**src/rtl/nice_gemm_pkg.sv**
```systemverilog
// Shared types and decode helper for the NICE GEMM command front end.
package nice_gemm_pkg;

  localparam logic [6:0] OPC_CUSTOM1 = 7'b0101011;
  localparam logic [2:0] F3_CFG      = 3'b011;
  localparam logic [2:0] F3_START    = 3'b010;
  localparam logic [2:0] F3_STAT     = 3'b100;
  localparam int         SLOT_W      = 3;

  typedef enum logic [1:0] {
    S_IDLE    = 2'd0,
    S_CFG_RSP = 2'd1,
    S_RUN     = 2'd2,
    S_RUN_RSP = 2'd3
  } state_e;

  typedef enum logic [1:0] {
    K_ILL   = 2'd0,
    K_CFG   = 2'd1,
    K_START = 2'd2,
    K_STAT  = 2'd3
  } cmd_kind_e;

  typedef struct packed {
    cmd_kind_e         kind;
    logic [SLOT_W-1:0] slot;
  } dec_t;

  // Only an exact one-hot funct7 below num_cfg selects a slot; anything else is illegal.
  function automatic dec_t decode(input logic [31:0] instr, input int num_cfg, input int start_bit);
    dec_t       d;
    logic [6:0] opc;
    logic [2:0] f3;
    logic [6:0] f7;
    opc    = instr[6:0];
    f3     = instr[14:12];
    f7     = instr[31:25];
    d.kind = K_ILL;
    d.slot = '0;
    if (opc == OPC_CUSTOM1) begin
      case (f3)
        F3_CFG: begin
          for (int i = 0; i < 7; i++) begin
            if (i < num_cfg && f7 == 7'(1 << i)) begin
              d.kind = K_CFG;
              d.slot = SLOT_W'(i);
            end
          end
        end
        F3_START: if (f7 == 7'(1 << start_bit)) d.kind = K_START;
        F3_STAT:  d.kind = K_STAT;
        default:  d.kind = K_ILL;
      endcase
    end
    return d;
  endfunction

endpackage

```
**src/rtl/nice_gemm_cfg_bank.sv**
```systemverilog
// Bank of NUM_CFG {rs2,rs1} configuration slots, written one at a time by index.
module nice_gemm_cfg_bank
  import nice_gemm_pkg::*;
#(
  parameter int XLEN    = 32,
  parameter int NUM_CFG = 6
) (
  input  logic                      clk_i,
  input  logic                      rst_ni,
  input  logic                      we_i,
  input  logic [SLOT_W-1:0]         idx_i,
  input  logic [2*XLEN-1:0]         wdata_i,
  output logic [NUM_CFG*2*XLEN-1:0] cfg_o
);

  genvar gi;
  generate
    for (gi = 0; gi < NUM_CFG; gi++) begin : g_slot
      logic [2*XLEN-1:0] slot_q;

      always_ff @(posedge clk_i or negedge rst_ni) begin
        if (!rst_ni) begin
          slot_q <= '0;
        end else if (we_i && idx_i == SLOT_W'(gi)) begin
          slot_q <= wdata_i;
        end
      end

      assign cfg_o[gi*2*XLEN +: 2*XLEN] = slot_q;
    end
  endgenerate

endmodule

```
**src/rtl/nice_gemm_cmd_ctrl.sv**
```systemverilog
// NICE custom-1 command controller: config slots, engine launch, cycle-count response.
// Optional watchdog enabled by defining GEMM_CMD_TIMEOUT_EN.
module nice_gemm_cmd_ctrl
  import nice_gemm_pkg::*;
#(
  parameter int XLEN        = 32,
  parameter int NUM_CFG     = 6,
  parameter int START_BIT   = 6,
  parameter int TIMEOUT_CYC = 65535
) (
  input  logic                      nice_clk,
  input  logic                      nice_rst_n,
  input  logic                      nice_req_valid,
  output logic                      nice_req_ready,
  input  logic [31:0]               nice_req_instr,
  input  logic [XLEN-1:0]           nice_req_rs1,
  input  logic [XLEN-1:0]           nice_req_rs2,
  output logic                      nice_rsp_1cyc_type,
  output logic                      nice_rsp_multicyc_valid,
  input  logic                      nice_rsp_multicyc_ready,
  output logic [XLEN-1:0]           nice_rsp_multicyc_dat,
  output logic                      nice_rsp_multicyc_err,
  output logic                      nice_mem_holdup,
  output logic [NUM_CFG*2*XLEN-1:0] eng_cfg,
  output logic                      eng_start,
  input  logic                      eng_done,
  input  logic                      eng_err
);

`ifdef GEMM_CMD_TIMEOUT_EN
  localparam bit WDOG_EN = 1'b1;
`else
  localparam bit WDOG_EN = 1'b0;
`endif
  localparam logic [XLEN-1:0] TO_LIMIT = XLEN'(TIMEOUT_CYC);

  state_e            state_q, state_d;
  logic [XLEN-1:0]   cnt_q, cnt_d;
  logic [XLEN-1:0]   last_cnt_q, last_cnt_d;
  logic [XLEN-1:0]   rsp_dat_q, rsp_dat_d;
  logic              rsp_err_q, rsp_err_d;
  logic              sticky_q, sticky_d;
  logic              stat_rsp_q, stat_rsp_d;
  logic              start_q, start_d;
  logic              cfg_we;
  dec_t              dec;

  assign dec = decode(nice_req_instr, NUM_CFG, START_BIT);

  nice_gemm_cfg_bank #(
    .XLEN    (XLEN),
    .NUM_CFG (NUM_CFG)
  ) u_cfg_bank (
    .clk_i   (nice_clk),
    .rst_ni  (nice_rst_n),
    .we_i    (cfg_we),
    .idx_i   (dec.slot),
    .wdata_i ({nice_req_rs2, nice_req_rs1}),
    .cfg_o   (eng_cfg)
  );

  always_comb begin
    state_d    = state_q;
    cnt_d      = cnt_q;
    last_cnt_d = last_cnt_q;
    rsp_dat_d  = rsp_dat_q;
    rsp_err_d  = rsp_err_q;
    sticky_d   = sticky_q;
    stat_rsp_d = stat_rsp_q;
    start_d    = 1'b0;
    cfg_we     = 1'b0;
    case (state_q)
      S_IDLE: begin
        if (nice_req_valid) begin
          stat_rsp_d = 1'b0;
          rsp_dat_d  = '0;
          rsp_err_d  = 1'b0;
          state_d    = S_CFG_RSP;
          case (dec.kind)
            K_CFG:   cfg_we = 1'b1;
            K_START: begin
              start_d = 1'b1;
              cnt_d   = '0;
              state_d = S_RUN;
            end
            K_STAT: begin
              rsp_dat_d  = last_cnt_q;
              rsp_err_d  = sticky_q;
              stat_rsp_d = 1'b1;
            end
            default: rsp_err_d = 1'b1;
          endcase
        end
      end
      S_CFG_RSP: begin
        if (nice_rsp_multicyc_ready) begin
          state_d = S_IDLE;
          if (stat_rsp_q) sticky_d = 1'b0;
        end
      end
      S_RUN: begin
        if (cnt_q != '1) cnt_d = cnt_q + 1'b1;
        // A done coincident with the launch pulse is stale from a previous run.
        if (eng_done && !start_q) begin
          rsp_dat_d  = cnt_q;
          rsp_err_d  = eng_err;
          last_cnt_d = cnt_q;
          if (eng_err) sticky_d = 1'b1;
          state_d = S_RUN_RSP;
        end else if (WDOG_EN && cnt_q == TO_LIMIT) begin
          rsp_dat_d = '1;
          rsp_err_d = 1'b1;
          sticky_d  = 1'b1;
          state_d   = S_RUN_RSP;
        end
      end
      S_RUN_RSP: begin
        if (nice_rsp_multicyc_ready) state_d = S_IDLE;
      end
      default: state_d = S_IDLE;
    endcase
  end

  always_ff @(posedge nice_clk or negedge nice_rst_n) begin
    if (!nice_rst_n) begin
      state_q    <= S_IDLE;
      cnt_q      <= '0;
      last_cnt_q <= '0;
      rsp_dat_q  <= '0;
      rsp_err_q  <= 1'b0;
      sticky_q   <= 1'b0;
      stat_rsp_q <= 1'b0;
      start_q    <= 1'b0;
    end else begin
      state_q    <= state_d;
      cnt_q      <= cnt_d;
      last_cnt_q <= last_cnt_d;
      rsp_dat_q  <= rsp_dat_d;
      rsp_err_q  <= rsp_err_d;
      sticky_q   <= sticky_d;
      stat_rsp_q <= stat_rsp_d;
      start_q    <= start_d;
    end
  end

  assign nice_req_ready          = (state_q == S_IDLE);
  assign nice_rsp_1cyc_type      = 1'b0;
  assign nice_rsp_multicyc_valid = (state_q == S_CFG_RSP) || (state_q == S_RUN_RSP);
  assign nice_rsp_multicyc_dat   = rsp_dat_q;
  assign nice_rsp_multicyc_err   = rsp_err_q;
  assign nice_mem_holdup         = (state_q == S_RUN);
  assign eng_start               = start_q;

endmodule
```
**config.mk**
```make
export PLATFORM = ihp-sg13g2
export DESIGN_NAME = nice_gemm_cmd_ctrl
export DESIGN_NICKNAME = d
export VERILOG_FILES = /design/src/rtl/nice_gemm_pkg.sv /design/src/rtl/nice_gemm_cfg_bank.sv /design/src/rtl/nice_gemm_cmd_ctrl.sv
export SDC_FILE = /design/constraint.sdc
export NUM_CORES = 1
export LEC_CHECK = 0
export ABC_AREA = 1
export BUFFER_PORTS_ARGS = -buffer_cell sg13g2_buf_4
export CAP_MARGIN = 20
export CORE_AREA = 18 18 286 289
export DETAILED_ROUTE_END_ITERATION = 6
export DIE_AREA = 0 0 304 307
export PLACE_DENSITY = 0.77
export SKIP_CTS_REPAIR_TIMING = 1
export SYNTH_ARGS = -nofsm -noshare
export SYNTH_HDL_FRONTEND = slang
export SYNTH_SLANG_ARGS = --single-unit
```
**constraint.sdc**
```tcl
create_clock -name nice_clk -period 5.3 [get_ports nice_clk]
set_input_delay 0.53 -clock nice_clk [delete_from_list [all_inputs] [get_ports nice_clk]]
set_output_delay 0.53 -clock nice_clk [all_outputs]
set_load 0.05 [all_outputs]
```
Word-level counts from Yosys, hierarchy flattened

Cells that the tools add are included.

Output and inout port bits: 422
Word-level logic and storage cells: 106
Register bits: 486
Bits of input ports: 102

Equality and inequality tests: 31
Reductions and logical operators: 21
Mux-type cells: 39
$add $sub $neg: 1

Operator list:

| cell                                                            | number |
|---|---|
| 32-bit two-way mux                                              | 6 |
| 32-bit one-hot mux with 2 select lines                          | 2 |
| 32-bit by 1-bit adder with 32-bit output, second input constant | 1 |
| 32-bit != test, second input constant                           | 1 |
| 5-bit two-way mux                                               | 6 |
| 7-bit by 6-bit == test with 1-bit output, second input constant | 2 |
| 1-bit two-way mux                                               | 13 |
| 3-bit by 2-bit == test with 1-bit output, second input constant | 4 |
| 2-bit one-hot mux with 3 select lines                           | 2 |
| 2-bit two-way mux                                               | 5 |
| 2-bit by 1-bit != test with 1-bit output, second input constant | 5 |
| 3-bit == test, second input constant                            | 3 |
| 2-bit == test, second input constant                            | 4 |
| 7-bit by 1-bit == test with 1-bit output, second input constant | 1 |
| 7-bit by 2-bit == test with 1-bit output, second input constant | 1 |
| 7-bit by 3-bit == test with 1-bit output, second input constant | 1 |
| 7-bit by 4-bit == test with 1-bit output, second input constant | 1 |
| 7-bit by 5-bit == test with 1-bit output, second input constant | 1 |
| 7-bit == test, second input constant                            | 1 |
| 1-bit logical AND                                               | 7 |
| 2-bit != test, second input constant                            | 3 |
| 1-bit one-hot mux with 2 select lines                           | 3 |
| 3-bit AND reduction                                             | 2 |
| 5-bit AND reduction                                             | 1 |
| 12 further kinds                                                | 16 |

Logic depth before layout (Yosys ltp)

Gate-level depths: netlist of the first run.

Depth in word-level cells: 14
Gate-level depth with buffers: 17
Mapped depth without buffers: 17

Cells and area by module

Synthesis of the first run repeated with hierarchy kept, for this count alone.

Cell total of the unflattened synthesis: 2,080
Area, all modules: 39,873.8 sq um

By module, submodules not included:

| module             | sequential area each (sq um) | instances | cells each | area each (sq um) |
|---|---|---|---|---|
| nice_gemm_cfg_bank | 18,811.7                     | 1         | 1,472      | 30,581.7 |
| nice_gemm_cmd_ctrl | 4,996.9                      | 1         | 608        | 9,292.1 |

Worst setup path after synthesis of the first run

OpenSTA, ideal clock, no wires.

Path kind: flip-flop to flip-flop
Start point: register cnt_q[1]
End point: register cnt_q[1]
Arrival: 2,235 ps
Data required time: 5,182 ps
Buffers on the path: 1
Cell stages (with the launch flop): 18
Period minus slack after synthesis: 2,353 ps
Setup time: 118 ps
Path slack: 2,947 ps
Cells stage by stage: dfrbpq_1 -> nand2_2 -> nor3_2 -> nand4_1 -> nor3_2 -> nand4_1 -> nor3_2 -> nand4_1 -> nor3_2 -> nand4_1 -> nor3_2 -> nand3_1 -> nor3_2 -> nand3_1 -> nand2_2 -> buf_8 -> nand2_2 -> nand2_2

Word-level cells in the longest chain between the ends: 3
Elaborated cells on any way between the ends: 6
Classes of those cells: add/sub: 1; eq/ne: 2; mux: 2; reduce/logical: 1

Ends and longest elaborated chain:

| item                                                                                  | RTL line                  | RTL |
|---|---|---|
| from (decl)                                                                           | nice_gemm_cmd_ctrl.sv:38  | `logic [XLEN-1:0] cnt_q, cnt_d;` |
| from (signal assigned)                                                                | nice_gemm_cmd_ctrl.sv:136 | `cnt_q <= cnt_d;` |
| 32-bit by 1-bit adder with 32-bit output / 32-bit != test (equally long branches)     | nice_gemm_cmd_ctrl.sv:102 | `if (cnt_q != '1) cnt_d = cnt_q + 1'b1;` |
| 32-bit two-way mux / 2-bit by 1-bit != test with 1-bit output (equally long branches) | --                        |  |
| 32-bit one-hot mux with 2 select lines / 4-bit AND reduction (equally long branches)  | --                        |  |

Several ways; a longest one is shown, not always the timed one. The select of a mux whose other input is x is not followed.
A chain may end at the register's enable or synchronous reset.

Worst setup path in the final report of the first run

Start point: register cnt_q[1]
End point: register cnt_q[20]

Same word-level chain as after synthesis.

==> results by group, run 1 <==
Routing
  • Drc violations: 0
  • WL per Instance: approximately 34 um
  • Routed length on Metal4: 3300 um
  • Metal3 wire length: a little over 40000 um
  • Metal2 wire length: 45500 um
  • DRT Pass-1 Iters: 5
  • Highest Signal Layer: Metal5
  • DRT iter0 DRCs: 1052
  • Antenna Nets Post-Route: 0
  • Vias per cell: ~6.3
  • Final wirelength: 90400 um
  • Routed vias: 16600

Setup path
  • Worst Path Max Fanout: 8
  • Crit path kind: reg -> reg
  • Crit. End Element: flop
  • WP data required: 5.58 ns
  • CP peak stage delay: approximately 0.28 ns
  • Critical path's slowest cell: nand4_1
  • Most used cell, CP: nor3_2
  • Worst Setup SP: cnt_q[1]
  • Critical path buffer and inverter count: 2
  • FF-to-FF Start: cnt_q[1]
  • Startpoint types: flop
  • Delay-heaviest family, CP: simple AND/OR/NAND/NOR gates
  • CP cell instances: nand2_2 > nor3_2 > nand4_1 > nor3_2 > nand4_1 > nor3_2 > nand4_1 > nor3_2 > nand4_1 > nor3_2 > nand3_1 > nor3_2 > nand3_1 > nand2_2 > buf_1 > buf_1 > nand2_2 > nand2_2
  • Worst Path Arrival: 3.74 ns

Floorplanning
  • Initial Util: 49.6%
  • Die Wd: 304 um
  • Chip Height: roughly 300 um
  • Core Area: 0.0718 mm^2
  • # IOs: 524
  • Die area: 0.0933 mm^2
  • Number of well taps: 0
  • Cell Rows: 71

Place
  • Dpl cells: 2561
  • GPL Wtd Cong: 0.614
  • DP HPWL: 70200 um
  • PortBufs: between 500 and 600
  • DP Area: 0.0438 mm^2

Timing
  • Slew @ Worst Pin: around 0.94 ns
  • Max-fanout violation count: 1
  • RSZ-0062 raised after global routing: no
  • Fmax: 289 MHz
  • Max-slew violations: 0
  • Relative slew margins: between 60% and 70%
  • Count of final setup violators: 0
  • Clk_skew: 0.00690 ns
  • Fin. Hold Viols: 0
  • Setup TNS: 0 ns
  • Crit share post-route: between 60% and 70%
  • Min Tclk post-route: 3.46 ns

Synthesis
  • Top-count cell post-synth: dfrbpq_1
  • Sequential area share after synthesis: 66.9%
  • Unique cell type count in the Yosys netlist: 27
  • Synth cell count leaders: 486 x dfrbpq_1, 474 x nand2_1, 421 x o21ai_1
  • Synthesis Warnings: 1
  • Syn avg cell area: 18.4 um^2
  • Post-Synthesis Cells: 1931
  • Synth Cell Area: 0.0356 mm^2
  • Ys flop type: dfrbpq_1
  • Area leader, netlist: dfrbpq_1
  • Syn nets: 2033
  • Synth area leaders: dfrbpq_1 67%, o21ai_1 11%, nand2_1 9.7%
  • Yosys top cell area share: 66.9%
  • #FFs+latches synth: around 500

Global route
  • Number of global-route vias before repair: 16500
  • Initial antenna violation count: 0
  • Largest net degree at the start of global routing: 17
  • First-pass GRT wire length: between 100000 and 150000 um
  • Total grt overflow: 0
  • Total GRT Usage: 12.4%

Pwr
  • Sequential Power Share: 55.3%
  • Switch Pwr: 2.06 mW
  • Switching fraction of total power: between 20 and 25%
  • Int Power: 8.11 mW
  • VDD IR max: between 5 and 6 mV
  • Final Power: 10.2 mW
  • Power Density: between 200 and 250 mW/mm^2
  • Clock Power Share: 32.5%
  • Comb pwr share: roughly 12%
  • Static Leakage: 1950 nW

Clock tree
  • Clock Path Buffers: 3
  • CTS Root Cell: buf_8
  • CTS tree: done
  • Worst-path clk slew: 0.02 ns
  • CTS Buf Count: 78
  • Clock latency on the worst-skew pair: 0.41 ns
  • # H-tree levels: 4
  • Clk sinks: approximately 490

Finish
  • Layout Cells excl Fill: roughly 2600
  • Area of the multi-input gates: 0.0101 mm^2
  • Final nets: 2743
  • Reg area: 0.0238 mm^2
  • Finished Cell Area: around 0.047 mm^2
  • Share of cells above drive strength 1: 25.0%
  • Fill cells: 3209
  • Area Growth Syn to Fin: 33.2%
  • Antenna fix cells: 0

Run status
  • Failing checks: fanout limit
  • Status: complete, but fails checks

Run
  • Max Cap Viol: 0

Min path
  • Hold Crit Start: last_cnt_q[5]
  • Tightest Hold Check Type: reg -> reg
[worst min-delay path, stage by stage (launching register included)]
cell,delay (ns)
dfrbpq_1,0.17
nand2_1,0.04
o21ai_1,0.04
[power by group through the flow]
stage	combinational [mW]	clock (mW)	sequential [mW]
after global placement	1.20	0	5.65
after detailed placement	1.24	0	5.66
final	1.25	3.30	5.62
after global routing	1.36	3.44	5.65
after CTS	1.25	3.31	5.62
after floorplan	0.623	0	5.82
[path summary, 6_finish.rpt]
check | end | slack [ns] | cells after the start
max reg2reg | cnt_q[20] | 1.84 | 18
max | cnt_q[20] | 1.84 | 18
min | last_cnt_q[5] | 0.28 | 2
min in group asynchronous | u_cfg_bank.g_slot[4].slot_q[32] | 0.34 | 1
max in group asynchronous | u_cfg_bank.g_slot[1].slot_q[9] | 3.28 | 8
min reg2reg | last_cnt_q[5] | 0.28 | 2
[cell usage in the layout, fill, tap and decap left out, types with 2 or more instances in the layout]
cell type | netlist | layout
inv_1 | 132 | 132
dfrbpq_1 | 486 | 486
nor2b_1 | 33 | 33
a21oi_1 | 52 | 52
nand3b_1 | 3 | 3
nand2_2 | 63 | 63
nand3_1 | 26 | 26
buf_16 | 0 | 80
a221oi_1 | 2 | 2
nor4_1 | 2 | 2
inv_2 | 2 | 3
nor3_1 | 5 | 5
nor3_2 | 6 | 6
nor2_1 | 59 | 59
nand4_1 | 7 | 7
or2_1 | 2 | 2
o21ai_1 | 421 | 421
a22oi_1 | 32 | 32
buf_1 | 112 | 240
nand2_1 | 474 | 474
buf_4 | 0 | 507
[cell type report]
class	count	share of cell area [%]
timing repair buffer	747	19.2
sequential	486	50.2
clock inverter	1	0.0153
clock buffer	81	7.70
inverter	134	1.55
tie	1	0.0153
multi-input combinational	1193	21.4
[layer usage]
layer | up-vias | GRT usage (%)
Metal1 | 8134 | -
Metal5 | - | 0
Metal3 | 434 | 20.1
Metal2 | 8043 | 30.1
Metal4 | 6 | 0.336
[sequential cells by signal, indices dropped and copies added, names as in the netlist]
signal / flops
eng_start: 1
state_q: 2
u_cfg_bank.g_slot.slot_q: 384
last_cnt_q: 32
nice_rsp_multicyc_err: 1
nice_rsp_multicyc_dat: 32
sticky_q: 1
cnt_q: 32
stat_rsp_q: 1
[through the flow]
stage / hold WS [ns] / util (%) / worst slack [ns]
2_1_floorplan: 0.259 / - / 2.95
3_3_place_gp: 0.274 / 61.0 / 1.97
3_5_place_dp: 0.275 / 61.0 / 1.87
4_1_cts: 0.282 / 66.1 / 1.85
5_1_grt: 0.283 / 66.1 / 1.44
6_report: 0.285 / 66.1 / 1.84
[logic make-up after synthesis]
| logic type | count (synthesis) | share of synthesized area, % |
|---|---|---|
| xor+xnor | 1 | 0.0408 |
| buf+inv | 251 | 4.67 |
| flops | 486 | 66.9 |
| other cells | 1 | 0.0204 |
| compound gates | 508 | 13.1 |
| mux | 1 | 0.0510 |
| simple gates | 683 | 15.2 |
No activity file was read; power rests on OpenSTA's default activity.
==> run 2, diff against run 1 <==
==> constraint.sdc (replaced) <==
create_clock -name nice_clk -period 3.3 [get_ports nice_clk]
set_input_delay 0.33 -clock nice_clk [delete_from_list [all_inputs] [get_ports nice_clk]]
set_output_delay 0.33 -clock nice_clk [all_outputs]
set_load 0.05 [all_outputs]
==> run 2 against run 1 <==
Against the previous run: the run still ends with fanout limit unresolved; critical path type unchanged; highest routed layer unchanged; critical endpoint is now cnt_q[27]; largest power group unchanged; first-iteration DRC count increased by 3.8%; die area unchanged; utilization rose by 0.28 points; sequential share of layout area fell by 0.21 points.
==> results by group, run 2 (synthesis gave the netlist of run 1 again) <==
Setup path
  • Critical path buffer and inverter count: 3 (was 2)
  • WP data required: 3.58 ns (was 5.58 ns)
  • Crit path kind: reg -> reg (unchanged)
  • Worst Path Max Fanout: 8 (unchanged)
  • R2r setup slk: 0.30 ns (was 1.84 ns)
  • Most used cell, CP: nor3_2 (unchanged)
  • FF-to-FF Start: cnt_q[1] (unchanged)
  • CP peak stage delay: 0.24 ns (was 0.28 ns)
  • Worst Setup SP: cnt_q[1] (unchanged)
  • CP cell instances: nand2_2 > nor3_2 > nand4_1 > nor3_2 > nand4_1 > buf_2 > nor3_2 > nand4_1 > buf_4 > nor3_2 > nand4_1 > nor3_2 > nand3_1 > nor3_2 > nand3_1 > nand2_2 > buf_1 > nand2_2 > nand2_2 (was nand2_2 > nor3_2 > nand4_1 > nor3_2 > nand4_1 > nor3_2 > nand4_1 > nor3_2 > nand4_1 > nor3_2 > nand3_1 > nor3_2 > nand3_1 > nand2_2 > buf_1 > buf_1 > nand2_2 > nand2_2)
  • Worst Path Arrival: 3.28 ns (was 3.74 ns)
  • Delay-heaviest family, CP: simple AND/OR/NAND/NOR gates (unchanged)
  • Crit. End Element: flop (unchanged)
  • Startpoint types: flop (unchanged)
  • Critical path's slowest cell: buf_1 (was nand4_1)

Floorplanning
  • Die area: 0.0933 mm^2 (unchanged)
  • Initial Util: 49.6% (unchanged)
  • Die Wd: 304 um (unchanged)
  • # IOs: 524 (unchanged)
  • Cell Rows: 71 (unchanged)
  • Chip Height: 307 um (unchanged)
  • Number of well taps: 0 (unchanged)
  • Core Area: 0.0718 mm^2 (unchanged)

Routing
  • Routed vias: 16700 (was 16600)
  • Vias per cell: 6.27 (was 6.29)
  • Antenna Nets Post-Route: 0 (unchanged)
  • Drc violations: 0 (unchanged)
  • DRT iter0 DRCs: 1092 (was 1052)
  • DRT Pass-1 Iters: 5 (unchanged)
  • Final wirelength: 91100 um (was 90400 um)
  • WL per Instance: 34.2 um (about the same)

Run
  • Max Cap Viol: 0 (unchanged)

Clock tree
  • CTS tree: done (unchanged)
  • Clk sinks: 486 (unchanged)
  • Clock Path Buffers: 3 (unchanged)
  • Clock latency on the worst-skew pair: 0.40 ns (was 0.41 ns)
  • # H-tree levels: 4 (unchanged)
  • CTS Buf Count: 78 (unchanged)
  • Worst-path clk slew: 0.02 ns (about the same)
  • CTS Root Cell: buf_8 (unchanged)

Min path
  • Hold Crit Start: eng_err (was last_cnt_q[5])
  • Tightest Hold Check Type: in -> reg (was reg -> reg)

Global route
  • Initial antenna violation count: 0 (unchanged)
  • Largest net degree at the start of global routing: 17 (unchanged)
  • Number of global-route vias before repair: 16700 (was 16500)
  • Total grt overflow: 0 (unchanged)
  • First-pass GRT wire length: 134000 um (was 133000 um)
  • Total GRT Usage: 12.5% (was 12.4%)

Pwr
  • Clock Power Share: 32.5% (about the same)
  • Int Power: 13.0 mW (was 8.11 mW)
  • Sequential Power Share: 55.2% (was 55.3%)
  • Power Density: 343 mW/mm^2 (was 214 mW/mm^2)
  • VDD IR max: 5.11 mV (was 5.37 mV)
  • Switching fraction of total power: 20.3% (about the same)
  • Comb pwr share: 12.2% (about the same)
  • Static Leakage: 1950 nW (about the same)
  • Final Power: 16.3 mW (was 10.2 mW)
  • Switch Pwr: 3.31 mW (was 2.06 mW)

Finish
  • Register name with the most flops: u_cfg_bank.g_slot.slot_q (unchanged)
  • Area Growth Syn to Fin: 33.8% (was 33.2%)
  • Antenna fix cells: 0 (unchanged)
  • Final Util: 66.4% (was 66.1%)
  • Reg area: 0.0238 mm^2 (unchanged)
  • Area of the multi-input gates: 0.0101 mm^2 (unchanged)
  • Fill cells: 3180 (was 3209)
  • Final nets: 2766 (was 2743)
  • Commonest cells after routing, fill and taps aside: 509 x buf_4, 486 x dfrbpq_1, 474 x nand2_1, 421 x o21ai_1, 250 x buf_1 (was 507 x buf_4, 486 x dfrbpq_1, 474 x nand2_1, 421 x o21ai_1, 240 x buf_1)
  • Share of cells above drive strength 1: 25.3% (was 25.0%)
  • Most common cell after layout, fill and taps aside: buf_4 (unchanged)
  • Largest register FFs: 384 (unchanged)
  • Finished Cell Area: 0.0476 mm^2 (was 0.0474 mm^2)

Timing
  • Max-fanout violation count: 1 (unchanged)
  • Min Tclk post-route: 3.00 ns (was 3.46 ns)
  • Count of final setup violators: 0 (unchanged)
  • Relative slew margins: 67.3% (was 62.6%)
  • Slew @ Worst Pin: 0.820 ns (was 0.939 ns)
  • Fin. Hold Viols: 0 (unchanged)
  • Clk_skew: 0.00641 ns (was 0.00690 ns)
  • Fmax: 333 MHz (was 289 MHz)
  • Final worst setup slack: 0.296 ns (was 1.84 ns)
  • Setup TNS: 0 ns (unchanged)
  • Crit share post-route: 91.0% (was 65.3%)
  • Max-slew violations: 0 (unchanged)

Place
  • DP Area: 0.0439 mm^2 (was 0.0438 mm^2)
  • Pre-CTS WS: 0.189 ns (was 1.87 ns)
  • PortBufs: 507 (unchanged)
  • DP HPWL: 70600 um (was 70200 um)
  • GPL Wtd Cong: 0.623 (was 0.614)

Run status
  • Failing checks: fanout limit (unchanged)
  • Status: complete, but fails checks (unchanged)
-- run 2: final cells by class --
class | instances | area share, %
tie cells | 1 | 0.0152
flip-flops and latches | 486 | 50.0
inverters | 134 | 1.54
repair buffers | 770 | 19.5
clock inverters | 1 | 0.0152
clock buffers | 81 | 7.67
multi-input cells | 1193 | 21.3
-- run 2: routing by layer --
layer	GRT usage [%]	vias up	wire length (um)	share of wire [%]
Metal2	30.2	8080	45400	50
Metal5	0	-	10	0.011
Metal1	-	8185	-	-
Metal3	20.4	437	41900	46
Metal4	0.516	4	3700	4.1
-- run 2: worst paths after layout --
path	to	cells after the start
worst max-delay path	cnt_q[27]	19
worst min-delay path	sticky_q	3
worst max register to register	cnt_q[27]	19
worst min register to register	sticky_q	2
max in group asynchronous	u_cfg_bank.g_slot[2].slot_q[62]	5
min in group asynchronous	u_cfg_bank.g_slot[3].slot_q[41]	2
-- run 2: through the flow --
step | cells | hold WS (ns)
floorplan | 1931 | 0.259
global placement | 2578 | 0.274
detailed placement | 2578 | 0.276
CTS | 2660 | 0.102
global route | 2666 | 0.131
finish | 2666 | 0.139
-- run 2: power by group through the flow --
stage	logic [mW]	clock network, mW	registers [mW]
3_5_place_dp	1.99	0	9.09
6_report	2.00	5.32	9.03
3_3_place_gp	1.93	0	9.07
2_1_floorplan	1.00	0	9.35
4_1_cts	2.01	5.32	9.03
5_1_grt	2.19	5.53	9.07
-- run 2: worst register-to-register path: cells and delay by family (launching register included) --
family,cells,stage delay [ns]
buffers and inverters,3,0.48
AND/OR/NAND/NOR,16,2.17
flip-flops,1,0.23
==> run 3, diff against run 2 <==
--- a/config.mk
+++ b/config.mk
@@ -8,9 +8,9 @@
 export ABC_AREA = 1
 export BUFFER_PORTS_ARGS = -buffer_cell sg13g2_buf_4
 export CAP_MARGIN = 20
-export CORE_AREA = 18 18 286 289
+export CORE_AREA = 18 18 237 349
 export DETAILED_ROUTE_END_ITERATION = 6
-export DIE_AREA = 0 0 304 307
+export DIE_AREA = 0 0 255 367
 export PLACE_DENSITY = 0.77
 export SKIP_CTS_REPAIR_TIMING = 1
 export SYNTH_ARGS = -nofsm -noshare
==> run 3 against run 2 <==
Against the previous run: the run still ends with fanout limit unresolved; total power is 0.42% higher; clock skew is 0.0019 ns higher; hold slack better by 0.083 ns; global-route usage is 0.26 points lower; cell count is 0.15% lower; combinational power is 3% higher; non-clock buffer count is 4 lower; sequential power hardly changed; die area is 0.28% higher; clock power hardly changed; critical path type unchanged.
==> results by group, run 3 (synthesis gave the netlist of run 1 again) <==
Clock tree
  • # H-tree levels: 4 (unchanged)
  • Worst-path clk slew: 0.02 ns (about the same)
  • Clk sinks: 486 (unchanged)
  • CTS Root Cell: buf_16 (was buf_8)
  • CTS Buf Count: 78 (unchanged)
  • CTS tree: done (unchanged)
  • Clock Path Buffers: 3 (unchanged)
  • Clock latency on the worst-skew pair: 0.32 ns (was 0.40 ns)

Routing
  • Final wirelength: 88900 um (was 91100 um)
  • DRT iter0 DRCs: 871 (was 1092)
  • Routed vias: 16500 (was 16700)
  • Vias per cell: 6.20 (was 6.27)
  • WL per Instance: 33.4 um (was 34.2 um)
  • DRT Pass-1 Iters: 5 (unchanged)
  • Drc violations: 0 (unchanged)
  • Antenna Nets Post-Route: 0 (unchanged)

Timing
  • Max-slew violations: 0 (unchanged)
  • Slew @ Worst Pin: 0.842 ns (was 0.820 ns)
  • Worst hold slack: 0.222 ns (was 0.139 ns)
  • Min Tclk post-route: 2.90 ns (was 3.00 ns)
  • Fmax: 345 MHz (was 333 MHz)
  • Clk_skew: 0.00831 ns (was 0.00641 ns)
  • RSZ-0062 raised after global routing: no
  • Fin. Hold Viols: 0 (unchanged)
  • Crit share post-route: 87.8% (was 91.0%)
  • Setup TNS: 0 ns (unchanged)
  • Max-fanout violation count: 1 (unchanged)
  • Relative slew margins: 66.4% (was 67.3%)
  • Count of final setup violators: 0 (unchanged)

Pwr
  • Comb pwr share: 12.5% (was 12.2%)
  • VDD IR max: 17.3 mV (was 5.11 mV)
  • Switch Pwr: 3.33 mW (was 3.31 mW)
  • Sequential Power Share: 55.1% (was 55.2%)
  • Switching fraction of total power: 20.3% (about the same)
  • Int Power: 13.1 mW (was 13.0 mW)
  • Power Density: 344 mW/mm^2 (was 343 mW/mm^2)
  • Clock Power Share: 32.5% (about the same)
  • Static Leakage: 1950 nW (about the same)

Finish
  • Most common cell after layout, fill and taps aside: buf_4 (unchanged)
  • Share of cells above drive strength 1: 25.3% (about the same)
  • Largest register FFs: 384 (unchanged)
  • Final nets: 2762 (was 2766)
  • Commonest cells after routing, fill and taps aside: 510 x buf_4, 486 x dfrbpq_1, 474 x nand2_1, 421 x o21ai_1, 247 x buf_1 (was 509 x buf_4, 486 x dfrbpq_1, 474 x nand2_1, 421 x o21ai_1, 250 x buf_1)
  • Antenna fix cells: 0 (unchanged)
  • Fill cells: 3165 (was 3180)
  • Area Growth Syn to Fin: 33.9% (was 33.8%)
  • Register name with the most flops: u_cfg_bank.g_slot.slot_q (unchanged)

Floorplanning
  • Number of well taps: 0 (unchanged)
  • Core Area: 0.0718 mm^2 (about the same)
  • Initial Util: 49.6% (about the same)
  • Chip Height: 367 um (was 307 um)
  • # IOs: 524 (unchanged)
  • Die Wd: 255 um (was 304 um)
  • Cell Rows: 87 (was 71)
  • Die area: 0.0936 mm^2 (was 0.0933 mm^2)

Setup path
  • WP data required: 3.49 ns (was 3.58 ns)
  • R2R Path End: cnt_q[21] (was cnt_q[27])
  • Worst Setup SP: cnt_q[1] (unchanged)
  • Cells on worst reg2reg path: 18 (was 19)
  • CP cell instances: nand2_2 > nor3_2 > nand4_1 > nor3_2 > nand4_1 > nor3_2 > nand4_1 > nor3_2 > nand4_1 > nor3_2 > nand3_1 > nor3_2 > nand3_1 > nand2_2 > buf_4 > buf_1 > nand2_2 > nand2_2 (was nand2_2 > nor3_2 > nand4_1 > nor3_2 > nand4_1 > buf_2 > nor3_2 > nand4_1 > buf_4 > nor3_2 > nand4_1 > nor3_2 > nand3_1 > nor3_2 > nand3_1 > nand2_2 > buf_1 > nand2_2 > nand2_2)
  • Crit path kind: reg -> reg (unchanged)
  • Startpoint types: flop (unchanged)
  • Crit. End Element: flop (unchanged)
  • Worst Path Max Fanout: 8 (unchanged)
  • Critical path's slowest cell: nand4_1 (was buf_1)
  • R2r setup slk: 0.40 ns (was 0.30 ns)
  • Worst Path Arrival: 3.09 ns (was 3.28 ns)
  • Worst Setup EP: cnt_q[21] (was cnt_q[27])
  • CP peak stage delay: 0.25 ns (was 0.24 ns)
  • FF-to-FF Start: cnt_q[1] (unchanged)
  • Most used cell, CP: nor3_2 (unchanged)

Min path
  • Tightest Hold Check Type: in -> reg (unchanged)

Place
  • PortBufs: 507 (unchanged)
  • GPL Wtd Cong: 0.598 (was 0.623)
  • DP HPWL: 69700 um (was 70600 um)

Run
  • Max Cap Viol: 0 (unchanged)

Global route
  • Largest net degree at the start of global routing: 17 (unchanged)
  • Total grt overflow: 0 (unchanged)
  • Initial antenna violation count: 0 (unchanged)
  • Number of global-route vias before repair: 16500 (was 16700)
  • First-pass GRT wire length: 131000 um (was 134000 um)
  • Total GRT Usage: 12.2% (was 12.5%)

Run status
  • Failing checks: fanout limit (unchanged)
  • Status: complete, but fails checks (unchanged)
[run 3: through the flow]
stage | instances | util (%) | power (mW) | setup WS, ns | cell area [um^2]
final | 2662 | 66.4 | 16.4 | 0.401 | 47700
after global routing | 2662 | 66.4 | 16.9 | 0.132 | 47700
after CTS | 2662 | 66.4 | 16.4 | 0.421 | 47700
after detailed placement | 2580 | 61.3 | 11.1 | 0.437 | 44000
after global placement | 2580 | 61.3 | 11.1 | 0.476 | 44000
after floorplan | 1931 | - | 10.3 | 0.947 | 35600
[run 3: layout make-up]
cell class	instances	area [um^2]	area share, %
multi-input cells	1193	10100	21.2
repair buffers	766	9320	19.5
tie cells	1	7.26	0.0152
clock inverters	1	7.26	0.0152
clock buffers	81	3670	7.71
flip-flops and latches	486	23800	49.9
inverters	134	733	1.54
[run 3: per-layer routing]
layer	share of wire [%]	GRT usage (%)	vias up	routed length [um]
Metal4	2.5	0.0745	16	2200
Metal5	0.48	0.158	-	431
Metal2	50	29.4	7930	44300
Metal1	-	-	8190	-
Metal3	47	20.2	373	42000
[run 3: worst max-delay path, delay by kind of cell (launching register included)]
family / cells / cell delay (ns)
flops: 1 / 0.22
buf+inv: 2 / 0.30
simple gates: 16 / 2.25
[run 3: power by group through the flow]
stage / Sequential, mW / Clock (mW) / Combinational (mW)
after floorplan: 9.35 / 0 / 1.00
after global placement: 9.08 / 0 / 1.97
after detailed placement: 9.10 / 0 / 2.04
after CTS: 9.04 / 5.34 / 2.05
after global routing: 9.08 / 5.55 / 2.24
final: 9.04 / 5.33 / 2.05
[run 3: worst min-delay path by stage]
stage	start	endpoint	slack, ns	depth (start not counted)
6_report	eng_err	sticky_q	0.22	3
5_1_grt	eng_err	sticky_q	0.20	3
4_1_cts	eng_err	sticky_q	0.20	3
3_5_place_dp	last_cnt_q[21]	last_cnt_q[21]	0.28	2
3_3_place_gp	sticky_q	sticky_q	0.27	2
2_1_floorplan	sticky_q	sticky_q	0.26	2
